`src/rtl/counter_pkg.sv`:
```
// Shared types and Gray-code helpers for the multi-mode counter.
package counter_pkg;

  typedef enum logic [1:0] {
    CNT_BIN     = 2'b00,
    CNT_GRAY    = 2'b01,
    CNT_RING    = 2'b10,
    CNT_JOHNSON = 2'b11
  } count_type_e;

  localparam int unsigned MAX_W = 32;

  // Helpers work on zero-extended MAX_W vectors; only the low w bits are meaningful.
  function automatic logic [MAX_W-1:0] bin2gray(input logic [MAX_W-1:0] b,
                                                input int unsigned     w);
    logic [MAX_W-1:0] g;
    logic [MAX_W-1:0] s;
    g = '0;
    s = b >> 1;
    for (int unsigned i = 0; i < w; i++) begin
      g[i] = (i == w - 1) ? b[i] : (b[i] ^ s[i]);
    end
    return g;
  endfunction

  function automatic logic [MAX_W-1:0] gray2bin(input logic [MAX_W-1:0] g,
                                                input int unsigned     w);
    logic [MAX_W-1:0] b;
    b = '0;
    b[w-1] = g[w-1];
    for (int unsigned i = 1; i < w; i++) begin
      b[w-1-i] = g[w-1-i] ^ b[w-i];
    end
    return b;
  endfunction

endpackage

```
`src/rtl/counter_next.sv`:
```
// Combinational next-value logic for binary, Gray, ring and Johnson modes.
// Johnson stepping is only built when COUNTER_JOHNSON_EN is defined.
module counter_next
  import counter_pkg::*;
#(
  parameter int unsigned COUNT_WIDTH = 8
) (
  input  logic [COUNT_WIDTH-1:0] i_count,
  input  logic                   i_dir,
  input  count_type_e            i_type,
  output logic [COUNT_WIDTH-1:0] o_next
);

  logic [COUNT_WIDTH-1:0] w_gray_bin;
  logic [COUNT_WIDTH-1:0] w_gray_step;

  assign w_gray_bin  = COUNT_WIDTH'(gray2bin(MAX_W'(i_count), COUNT_WIDTH));
  assign w_gray_step = i_dir ? (w_gray_bin + 1'b1) : (w_gray_bin - 1'b1);

  always_comb begin
    o_next = i_count;
    unique case (i_type)
      CNT_BIN:  o_next = i_dir ? (i_count + 1'b1) : (i_count - 1'b1);
      CNT_GRAY: o_next = COUNT_WIDTH'(bin2gray(MAX_W'(w_gray_step), COUNT_WIDTH));
      CNT_RING: o_next = i_dir ? {i_count[0], i_count[COUNT_WIDTH-1:1]}
                               : {i_count[COUNT_WIDTH-2:0], i_count[COUNT_WIDTH-1]};
`ifdef COUNTER_JOHNSON_EN
      CNT_JOHNSON: o_next = i_dir ? {~i_count[0], i_count[COUNT_WIDTH-1:1]}
                                  : {i_count[COUNT_WIDTH-2:0], ~i_count[COUNT_WIDTH-1]};
`else
      CNT_JOHNSON: o_next = i_count;
`endif
      default:  o_next = i_count;
    endcase
  end

endmodule

```
`src/rtl/counter_top.sv`:
```
// Multi-mode up/down counter: register plus reset > load > enable priority.
// Optional Johnson mode enabled by defining COUNTER_JOHNSON_EN.
module counter_top
  import counter_pkg::*;
#(
  parameter int unsigned COUNT_WIDTH = 8
) (
  input  logic                   clk,
  input  logic                   reset_,
  input  logic                   count_dir,
  input  logic                   count_enable_,
  input  logic [1:0]             count_type,
  input  logic                   load_,
  input  logic [COUNT_WIDTH-1:0] load_val,
  output logic [COUNT_WIDTH-1:0] count
);

  logic [COUNT_WIDTH-1:0] r_count;
  logic [COUNT_WIDTH-1:0] w_next;

  counter_next #(.COUNT_WIDTH(COUNT_WIDTH)) u_next (
    .i_count (r_count),
    .i_dir   (count_dir),
    .i_type  (count_type_e'(count_type)),
    .o_next  (w_next)
  );

  // reset_ is active-high despite its name; load_ and count_enable_ are active-low.
  always_ff @(posedge clk) begin
    if (reset_) begin
      r_count <= '0;
    end else if (!load_) begin
      r_count <= load_val;
    end else if (!count_enable_) begin
      r_count <= w_next;
    end
  end

  assign count = r_count;

endmodule

```
`config.mk`:
```
export PLATFORM = ihp-sg13g2
export DESIGN_NAME = counter_top
export DESIGN_NICKNAME = d
export VERILOG_FILES = /design/src/rtl/counter_pkg.sv /design/src/rtl/counter_next.sv /design/src/rtl/counter_top.sv
export SDC_FILE = /design/constraint.sdc
export NUM_CORES = 1
export LEC_CHECK = 0
export BUFFER_PORTS_ARGS = -buffer_cell sg13g2_buf_4
export CAP_MARGIN = 20
export CORE_UTILIZATION = 50
export DETAILED_ROUTE_END_ITERATION = 10
export PLACE_DENSITY = 0.77
export SYNTH_ARGS = -nofsm -noshare
export SYNTH_HDL_FRONTEND = slang
export SYNTH_HIERARCHICAL = 1
export SYNTH_SLANG_ARGS = --single-unit
```
`constraint.sdc`:
```
create_clock -name clk -period 2.7 [get_ports clk]
set_input_delay 0.54 -clock clk [delete_from_list [all_inputs] [get_ports clk]]
set_output_delay 0.54 -clock clk [all_outputs]
set_load 0.05 [all_outputs]
```
Word-level counts from Yosys, hierarchy flattened

Index checks and enable logic that the tools add are counted.

Bits in registers: 8
Latch bits: 0
Memory bits (writable): 0
Memory bits (read-only): 0
Input bits: 15
Output and inout bits: 8
Word-level logic and storage cells: 32
Memories kept: 0

Add/sub/neg operators: 4
Multipliers: 0
Divide/modulo/power cells: 0
Magnitude comparators: 0
Eq/ne operators: 5
Shift-type cells: 0
Multiplexer cells: 6
Bitwise gates (word level): 14
Reduce and logical (&&, ||, !) cells: 2

Operators with widths:

| cell                                                                   | count |
|---|---|
| 8-bit 2-to-1 mux                                                       | 5 |
| 8-bit one-hot mux with 3 select lines                                  | 1 |
| 8-bit by 1-bit adder with 8-bit output (second input constant)         | 2 |
| 8-bit by 1-bit subtractor with 8-bit output (second input constant)    | 2 |
| 1-bit XOR                                                              | 14 |
| 2-bit equality test (second input constant)                            | 2 |
| 2-bit inequality test (second input constant)                          | 2 |
| 2-bit by 1-bit equality test with 1-bit output (second input constant) | 1 |
| 2-bit zero test                                                        | 1 |
| 2-bit AND reduction                                                    | 1 |

Depth between registers and ports, before layout

Gate-level depths: netlist of run 1.

Depth after elaboration: 13
Mapped depth: 10
Mapped depth without buffers: 8

By module

Netlist of run 1, hierarchy kept.

Modules (own cells, without submodules):

| module       | times used | cells an instance | area an instance (µm²) | sequential area each (µm²) |
|---|---|---|---|---|
| counter_next | 1          | 139               | 1435.1                 | 0.0 |
| counter_top  | 1          | 45                | 821.9                  | 391.9 |

Least setup slack after synthesis of run 1

OpenSTA, ideal clock, no wires.

Kind: input-to-reg
From: in count_dir
To: reg r_count[6] (netlist: count[6])
Library setup time: 123 ps
Data arrival time: 1410 ps
Required time: 2577 ps
Path slack: 1167 ps
Stages on the path: 9
Path buffers: 1
Path through: buf_4 and4_2 nand4_1 o21ai_1 xor2_1 o21ai_1 o21ai_1 o21ai_1 a21oi_1

Longest elaborated chain between the ends: 5
Elaborated cells on any way between the ends: 7
Those cells by class: mux (6); bitwise (1)

Ends and longest elaborated chain:

| element                                 | line               | RTL |
|---|---|---|
| start, declared                         | counter_top.sv:10  | `input logic count_dir,` |
| 8-bit 2-to-1 mux                        | counter_next.sv:18 | `assign w_gray_step = i_dir ? (w_gray_bin + 1'b1) : (w_gray_bin - 1'b1);` |
| 1-bit XOR                               | counter_pkg.sv:21  | `g[i] = (i == w - 1) ? b[i] : (b[i] ^ s[i]);` |
| 8-bit one-hot mux with 3 select lines * | counter_next.sv:22 | `unique case (i_type)` |
| net w_next[6]                           | counter_top.sv:19  | `logic [COUNT_WIDTH-1:0] w_next;` |
| 8-bit 2-to-1 mux *                      | counter_top.sv:34  | `end else if (!count_enable_) begin` |
| 8-bit 2-to-1 mux *                      | counter_top.sv:32  | `end else if (!load_) begin` |
| end signal, assigned                    | counter_top.sv:33  | `r_count <= load_val;` |
| end signal, assigned                    | counter_top.sv:35  | `r_count <= w_next;` |
| end, declared                           | counter_top.sv:18  | `logic [COUNT_WIDTH-1:0] r_count;` |

The timed path passes the listed nets; every way through them passes the cells marked *. The select of a mux whose other input is x is not followed.
A chain may end at the register's enable or synchronous reset.

Worst setup path in the final report of run 1

From: in count_dir
To: reg r_count[2] (netlist: count[2])

Same word-level chain as after synthesis.

==> results.cfg, run 1 <==
[run_status]
outcome = completed

[placed_design]
globalplace.congestion = 0.4864
dp_hpwl_um = 3561
portBuffers = 22

[power_and_ir_drop]
ir_worst_vdd_v = 0.001359
power_uw = 392.9
power_density_nw_per_um2 = 158.2
leakage_nw = 122.5

[final_layout]
largest_reg_flops = 8
n_fill_cell = 262
final_nets = 235
multi_input_area_um2 = 1499
area_growth_pct = 10.05
drive_gt1_share_pct = 14.22
diodes = 0
register_area_um2 = 391.9

[clock_tree]
root_buffer = buf_2
numCtsBuffers = 3
clk_pin_slew_ps = 40
htreeDepth = 1
cts_tree = built
cts_setup_buffers = 0
clock-sinks = 8
cts_resized = 0
insertion_delay_ps = 160
cts_hold_buf = 0
cts_buffer_depth = 2

[timing]
max_freq_ghz = 0.5764
drv_fanout = 0
worst-slew-pin-transition_ps = 237.8
tns_ps = 0
hold_violations = 0
drv_slew = 0
setup_violations = 0
finalCritPeriodShare_pct = 64.25
period_needed_ps = 1735
fin_worst_skew_ps = 1.869
rsz0062_at_grt = false
slew_headroom_pct = 90.52

[detailed_routing]
totalWireLength_um = 4390
wl_per_cell_um = 20.14
drc_errors = 0
ant_nets = 0
metal4_length_um = 219
wl_metal3_um = 1869
first_pass_iters = 4
avgViaCountPerCell = 6.165
vias = 1344
drt-initial-drc-count = 152
drt-metal2-wl_um = 2300

[die]
core_area_um2 = 4287
initial_core_util_pct = 52.64
die-area_um2 = 10440
nWellTaps = 0
die_w_um = 102.2
die_height_um = 102.2
num_io_pins = 23
rows = 17

[critical_path]
slowest_stage = buf_1
crit_family = buffers and inverters
critical_path_class = in2reg
path_cells = buf_4 -> buf_1 -> buf_1 -> buf_1 -> mux2_1 -> a221oi_1 -> o21ai_1 -> o21ai_1 -> a21oi_1
slowest_delay_ps = 200
cp.required_ps = 2740
ff2ff_path_depth = 8
rr_startpoint = count[1]
r2r_end = count[3]
cp-start-kind = primary input
r2r_setup_slack_ps = 1320
path_common_cell = buf_1
arrival_ps = 1770
end_kind = flop
path_max_fanout = 8
critPathBufInv = 4

[logic_synthesis]
synth_area_leaders = dfrbpq_1 (17%), o21ai_1 (14%), a21oi_1 (12%)
ys_seq_elements = 8
synth_top_area_share_pct = 17.36
synth_top_flop_cell = dfrbpq_1
synth_commonest_cells = o21ai_1 (36), a21oi_1 (31), nand2_1 (14)
synth_area_leader_cell = dfrbpq_1
syn_inst = 184
synth.avg_cell_area_um2 = 12.27
synth-warning-count = 4
synth_cell_type_count = 32
netlist_area_um2 = 2257
synth-seq-area-share_pct = 17.36
synth.most_common_cell = o21ai_1

[hold_path]
hold_start = count[4]
hold_class = reg2reg
whs_endpoint = count[4]
min_path_cells = 3

[grt]
grt_pass1_vias = 1244
grt_overflow = 0
antenna_found_initial = 0
grt_pass1_wl_um = 7106
grt_usage_pct = 5.917
grt_max_degree = 9

[flow_run]
maxCapViolations = 0
worst min-delay path: stages (launching register included):
cell	delay (ps)
dfrbpq_1	260
nand2b_1	110
o21ai_1	40
a21oi_1	50
metrics by stage:
| step | hold WS (ps) | utilization (%) | area (um^2) | setup slack, ps | std cells |
|---|---|---|---|---|---|
| 6_report | 501.6 | 57.93 | 2484 | 965.1 | 218 |
| 3_3_place_gp | 481.2 | 57.30 | 2457 | 875.7 | 215 |
| 2_1_floorplan | 526.3 | - | 2308 | 1167 | 191 |
| 3_5_place_dp | 493.8 | 57.30 | 2457 | 830.2 | 215 |
| 5_1_grt | 542.3 | 57.93 | 2484 | 882.6 | 218 |
| 4_1_cts | 511.2 | 57.93 | 2484 | 988.4 | 218 |
metal layers:
metal,track usage [%],share of wire (%),up-vias
Metal1,-,-,704
Metal2,16.50,52,584
Metal3,8.325,43,56
Metal4,0,5.0,0
Metal5,0,0,-
worst max-delay path by stage:
stage	from	cells after the start	slack [ps]	endpoint
after floorplan	count_dir	9	1170	count[6]
final	count_dir	9	970	count[2]
after global placement	count_dir	11	880	count[6]
after CTS	count_dir	9	990	count[2]
after global routing	count_dir	9	880	count[2]
after detailed placement	count_dir	9	830	count[2]
final cells by class:
class / instances / area share [%]
multi-input cells: 149 / 60.34
inverters: 9 / 2.045
tie cells: 8 / 2.337
flip-flops and latches: 8 / 15.78
clock buffers: 3 / 1.096
repair buffers: 41 / 18.41
cells by family (layout without fill, tap and decap cells):
group                  count (synthesis)  count (layout)  synth area share (%)
AO/OA/AOI/OAI                         73              73                 30.30
XOR/XNOR                              16              16                 10.29
buffers and inverters                 26              53                 15.92
flip-flops                             8               8                 17.36
multiplexers                           3               3                 2.412
other                                  1               8                0.3216
AND/OR/NAND/NOR                       57              57                 23.39
cells in the final DEF (no fill, tap or decap), types with 4 or more instances in the layout:
| cell | n |
|---|---|
| a21oi_1 | 31 |
| buf_1 | 19 |
| buf_4 | 22 |
| dfrbpq_1 | 8 |
| inv_1 | 8 |
| nand2_1 | 14 |
| nand2b_1 | 8 |
| nand3_1 | 9 |
| nor2_1 | 7 |
| nor3_1 | 4 |
| o21ai_1 | 36 |
| tiehi | 8 |
| xnor2_1 | 10 |
| xor2_1 | 6 |
where the power goes:
| group | switching, mW | total, mW | internal [mW] |
|---|---|---|---|
| sequential | 0.00998 | 0.180 | 0.170 |
| clock | 0.0238 | 0.0458 | 0.0219 |
| combinational | 0.0960 | 0.167 | 0.0711 |
Power figures use the tool's default switching activity.
==> inputs of run 2 (changes only) <==
ABC_AREA = 1   (was unset)
PLACE_DENSITY = 0.79   (was 0.77)
clock period = 1.48 ns   (was 2.7 ns; I/O delays follow)
==> results.cfg, run 2 <==
[hold_path]
hold_class = in2reg
hold_start = reset_

[power_and_ir_drop]
internal-power_uw = 686.2
combPwrFrac_pct = 58.8
power_density_nw_per_um2 = 335.7
leakage_nw = 105.2
power.share.clock_pct = 12.0
p_sw_uw = 437.4
power_mw = 1.124
ir_worst_vdd_v = 0.002979
swShare_pct = 38.93
seq_power_share_pct = 29.2

[final_layout]
area_growth_pct = 35.36
drive_gt1_share_pct = 18.90
diodes = 0
final_cell_mix = buf_1 (69), nand2_1 (45), nand3_1 (39)
multi_input_area_um2 = 1813
final_nets = 344
n_fill_cell = 260
largest_reg_flops = 8
final_common_cell = buf_1
final_util_pct = 70.69
register_area_um2 = 399.2
fin_cells = 328

[critical_path]
endpoint = count[4]
startpoint = count[6]
ff2ff_path_depth = 19
r2r_end = count[4]
end_kind = flop
rr_startpoint = count[6]
arrival_ps = 1970
critical_path_class = reg2reg
path_max_fanout = 3
cp.required_ps = 1520
r2r_setup_slack_ps = -450
cp-start-kind = flop

[die]
rows = 18
initial_core_util_pct = 52.22
die_w_um = 105.3
die_height_um = 105.3
die-area_um2 = 11090
core_area_um2 = 4736
num_io_pins = 23
nWellTaps = 0

[timing]
fin_worst_skew_ps = 3.180
worst_slack_ps = -451.8
slew_headroom_pct = 90.72
period_needed_ps = 1932
worst-slew-pin-transition_ps = 232.7
drv_slew = 0
tns_ps = -2838
finalCritPeriodShare_pct = 130.5
hold_violations = 0
setup_violations = 8
rsz0062_at_grt = true
max_freq_ghz = 0.5177
drv_fanout = 0

[clock_tree]
numCtsBuffers = 3
clk_pin_slew_ps = 40
root_buffer = buf_4
insertion_delay_ps = 170
cts_tree = built
clock-sinks = 8
htreeDepth = 1
cts_buffer_depth = 2
cts_hold_buf = 0

[detailed_routing]
ant_nets = 0
vias = 1824
wl_per_cell_um = 18.98
first_pass_iters = 5
drt-initial-drc-count = 219
totalWireLength_um = 6225
drc_errors = 0
avgViaCountPerCell = 5.561

[logic_synthesis]
synth_top_flop_cell = dfrbpq_1
synth_cell_type_count = 27
ys_seq_elements = 8
synth-seq-area-share_pct = 15.85
syn_inst = 229
synth.avg_cell_area_um2 = 10.80
synth_area_leaders = nand2_1 (16%), dfrbpq_1 (16%), nand3_1 (14%)
synth.most_common_cell = nand2_1
synth_area_leader_cell = nand2_1
synth_top_area_share_pct = 16.14
synth-warning-count = 4
netlist_area_um2 = 2473
synth_commonest_cells = nand2_1 (55), nand3_1 (39), nor2b_1 (17)

[grt]
grt_max_degree = 9
antenna_found_initial = 0
grt_overflow = 0
grt_usage_pct = 7.866
grt_pass1_wl_um = 9878
grt_pass1_vias = 1708

[placed_design]
portBuffers = 22
dp_hpwl_um = 4707
pre_cts_ws_ps = -338.0
placed_cells = 310
globalplace.congestion = 0.4821

[run_status]
outcome = finished, violations left
violations = negative setup slack

[flow_run]
maxCapViolations = 0
## run 2: area by class of cell
type                       instances  share of cell area, %
clock buffer                       4                  1.518
timing repair buffer              95                  26.23
tie                                8                  1.734
multi-input combinational        191                  54.15
inverter                          22                  4.444
sequential                         8                  11.92
## run 2: stage by stage
step           hold slack, ps  area (um^2)
2_1_floorplan           351.8         2535
3_3_place_gp            434.5         3141
3_5_place_dp            437.9         3141
4_1_cts                 261.4         3300
5_1_grt                 264.0         3348
6_report                266.3         3348
## run 2: worst max-delay path, stage by stage, from the launching register on
cell	delay [ps]
dfrbpq_2	210
inv_4	30
nand2_2	50
nand2_2	80
nand2_2	50
nand3_1	100
nand3_1	90
buf_4	110
nand2_2	50
buf_1	80
xnor2_1	90
nand3_1	140
nand2_2	70
xnor2_1	120
buf_1	110
xnor2_1	80
o21ai_1	120
nor2b_1	130
nor2_1	50
nor2_1	50
## run 2: cell families (layout without fill, tap and decap cells)
kind of cell / after synthesis / count (layout) / synth area share, %
DFF: 8 / 8 / 15.85
other: 1 / 8 / 0.2935
AOI/OAI and AO/OA: 29 / 29 / 12.18
xor gates and xnor gates: 18 / 18 / 10.57
buffers and inverters: 29 / 121 / 12.40
and+or+nand+nor: 144 / 144 / 48.72
## run 2: power groups by stage
stage / sequential [mW] / combinational [mW] / clock [mW]
3_3_place_gp: 0.330 / 0.565 / 0
2_1_floorplan: 0.360 / 0.369 / 0
5_1_grt: 0.330 / 0.721 / 0.147
6_report: 0.328 / 0.660 / 0.135
3_5_place_dp: 0.331 / 0.575 / 0
4_1_cts: 0.328 / 0.610 / 0.137
## run 2: repair_timing
item / CTS / global route
resized for setup: 6 / 8
setup buffers: 12 / 6
cloned: 0 / 0
setup endpoints to repair: 8 / 8
pin swaps: 21 / 18
## run 2: worst min path at each step
stage,endpoint,cells past startpoint,slack (ps)
6_report,count[1],2,270
5_1_grt,count[1],2,260
4_1_cts,count[1],2,260
3_5_place_dp,count[1],2,440
3_3_place_gp,count[4],2,430
2_1_floorplan,count[4],1,350
## run 2: per-layer routing
| layer | vias up | track usage [%] | routed length [um] |
|---|---|---|---|
| Metal5 | - | 0 | 0 |
| Metal2 | 790 | 21.24 | 3353 |
| Metal4 | 0 | 0.1778 | 410 |
| Metal1 | 948 | - | - |
| Metal3 | 86 | 11.34 | 2461 |
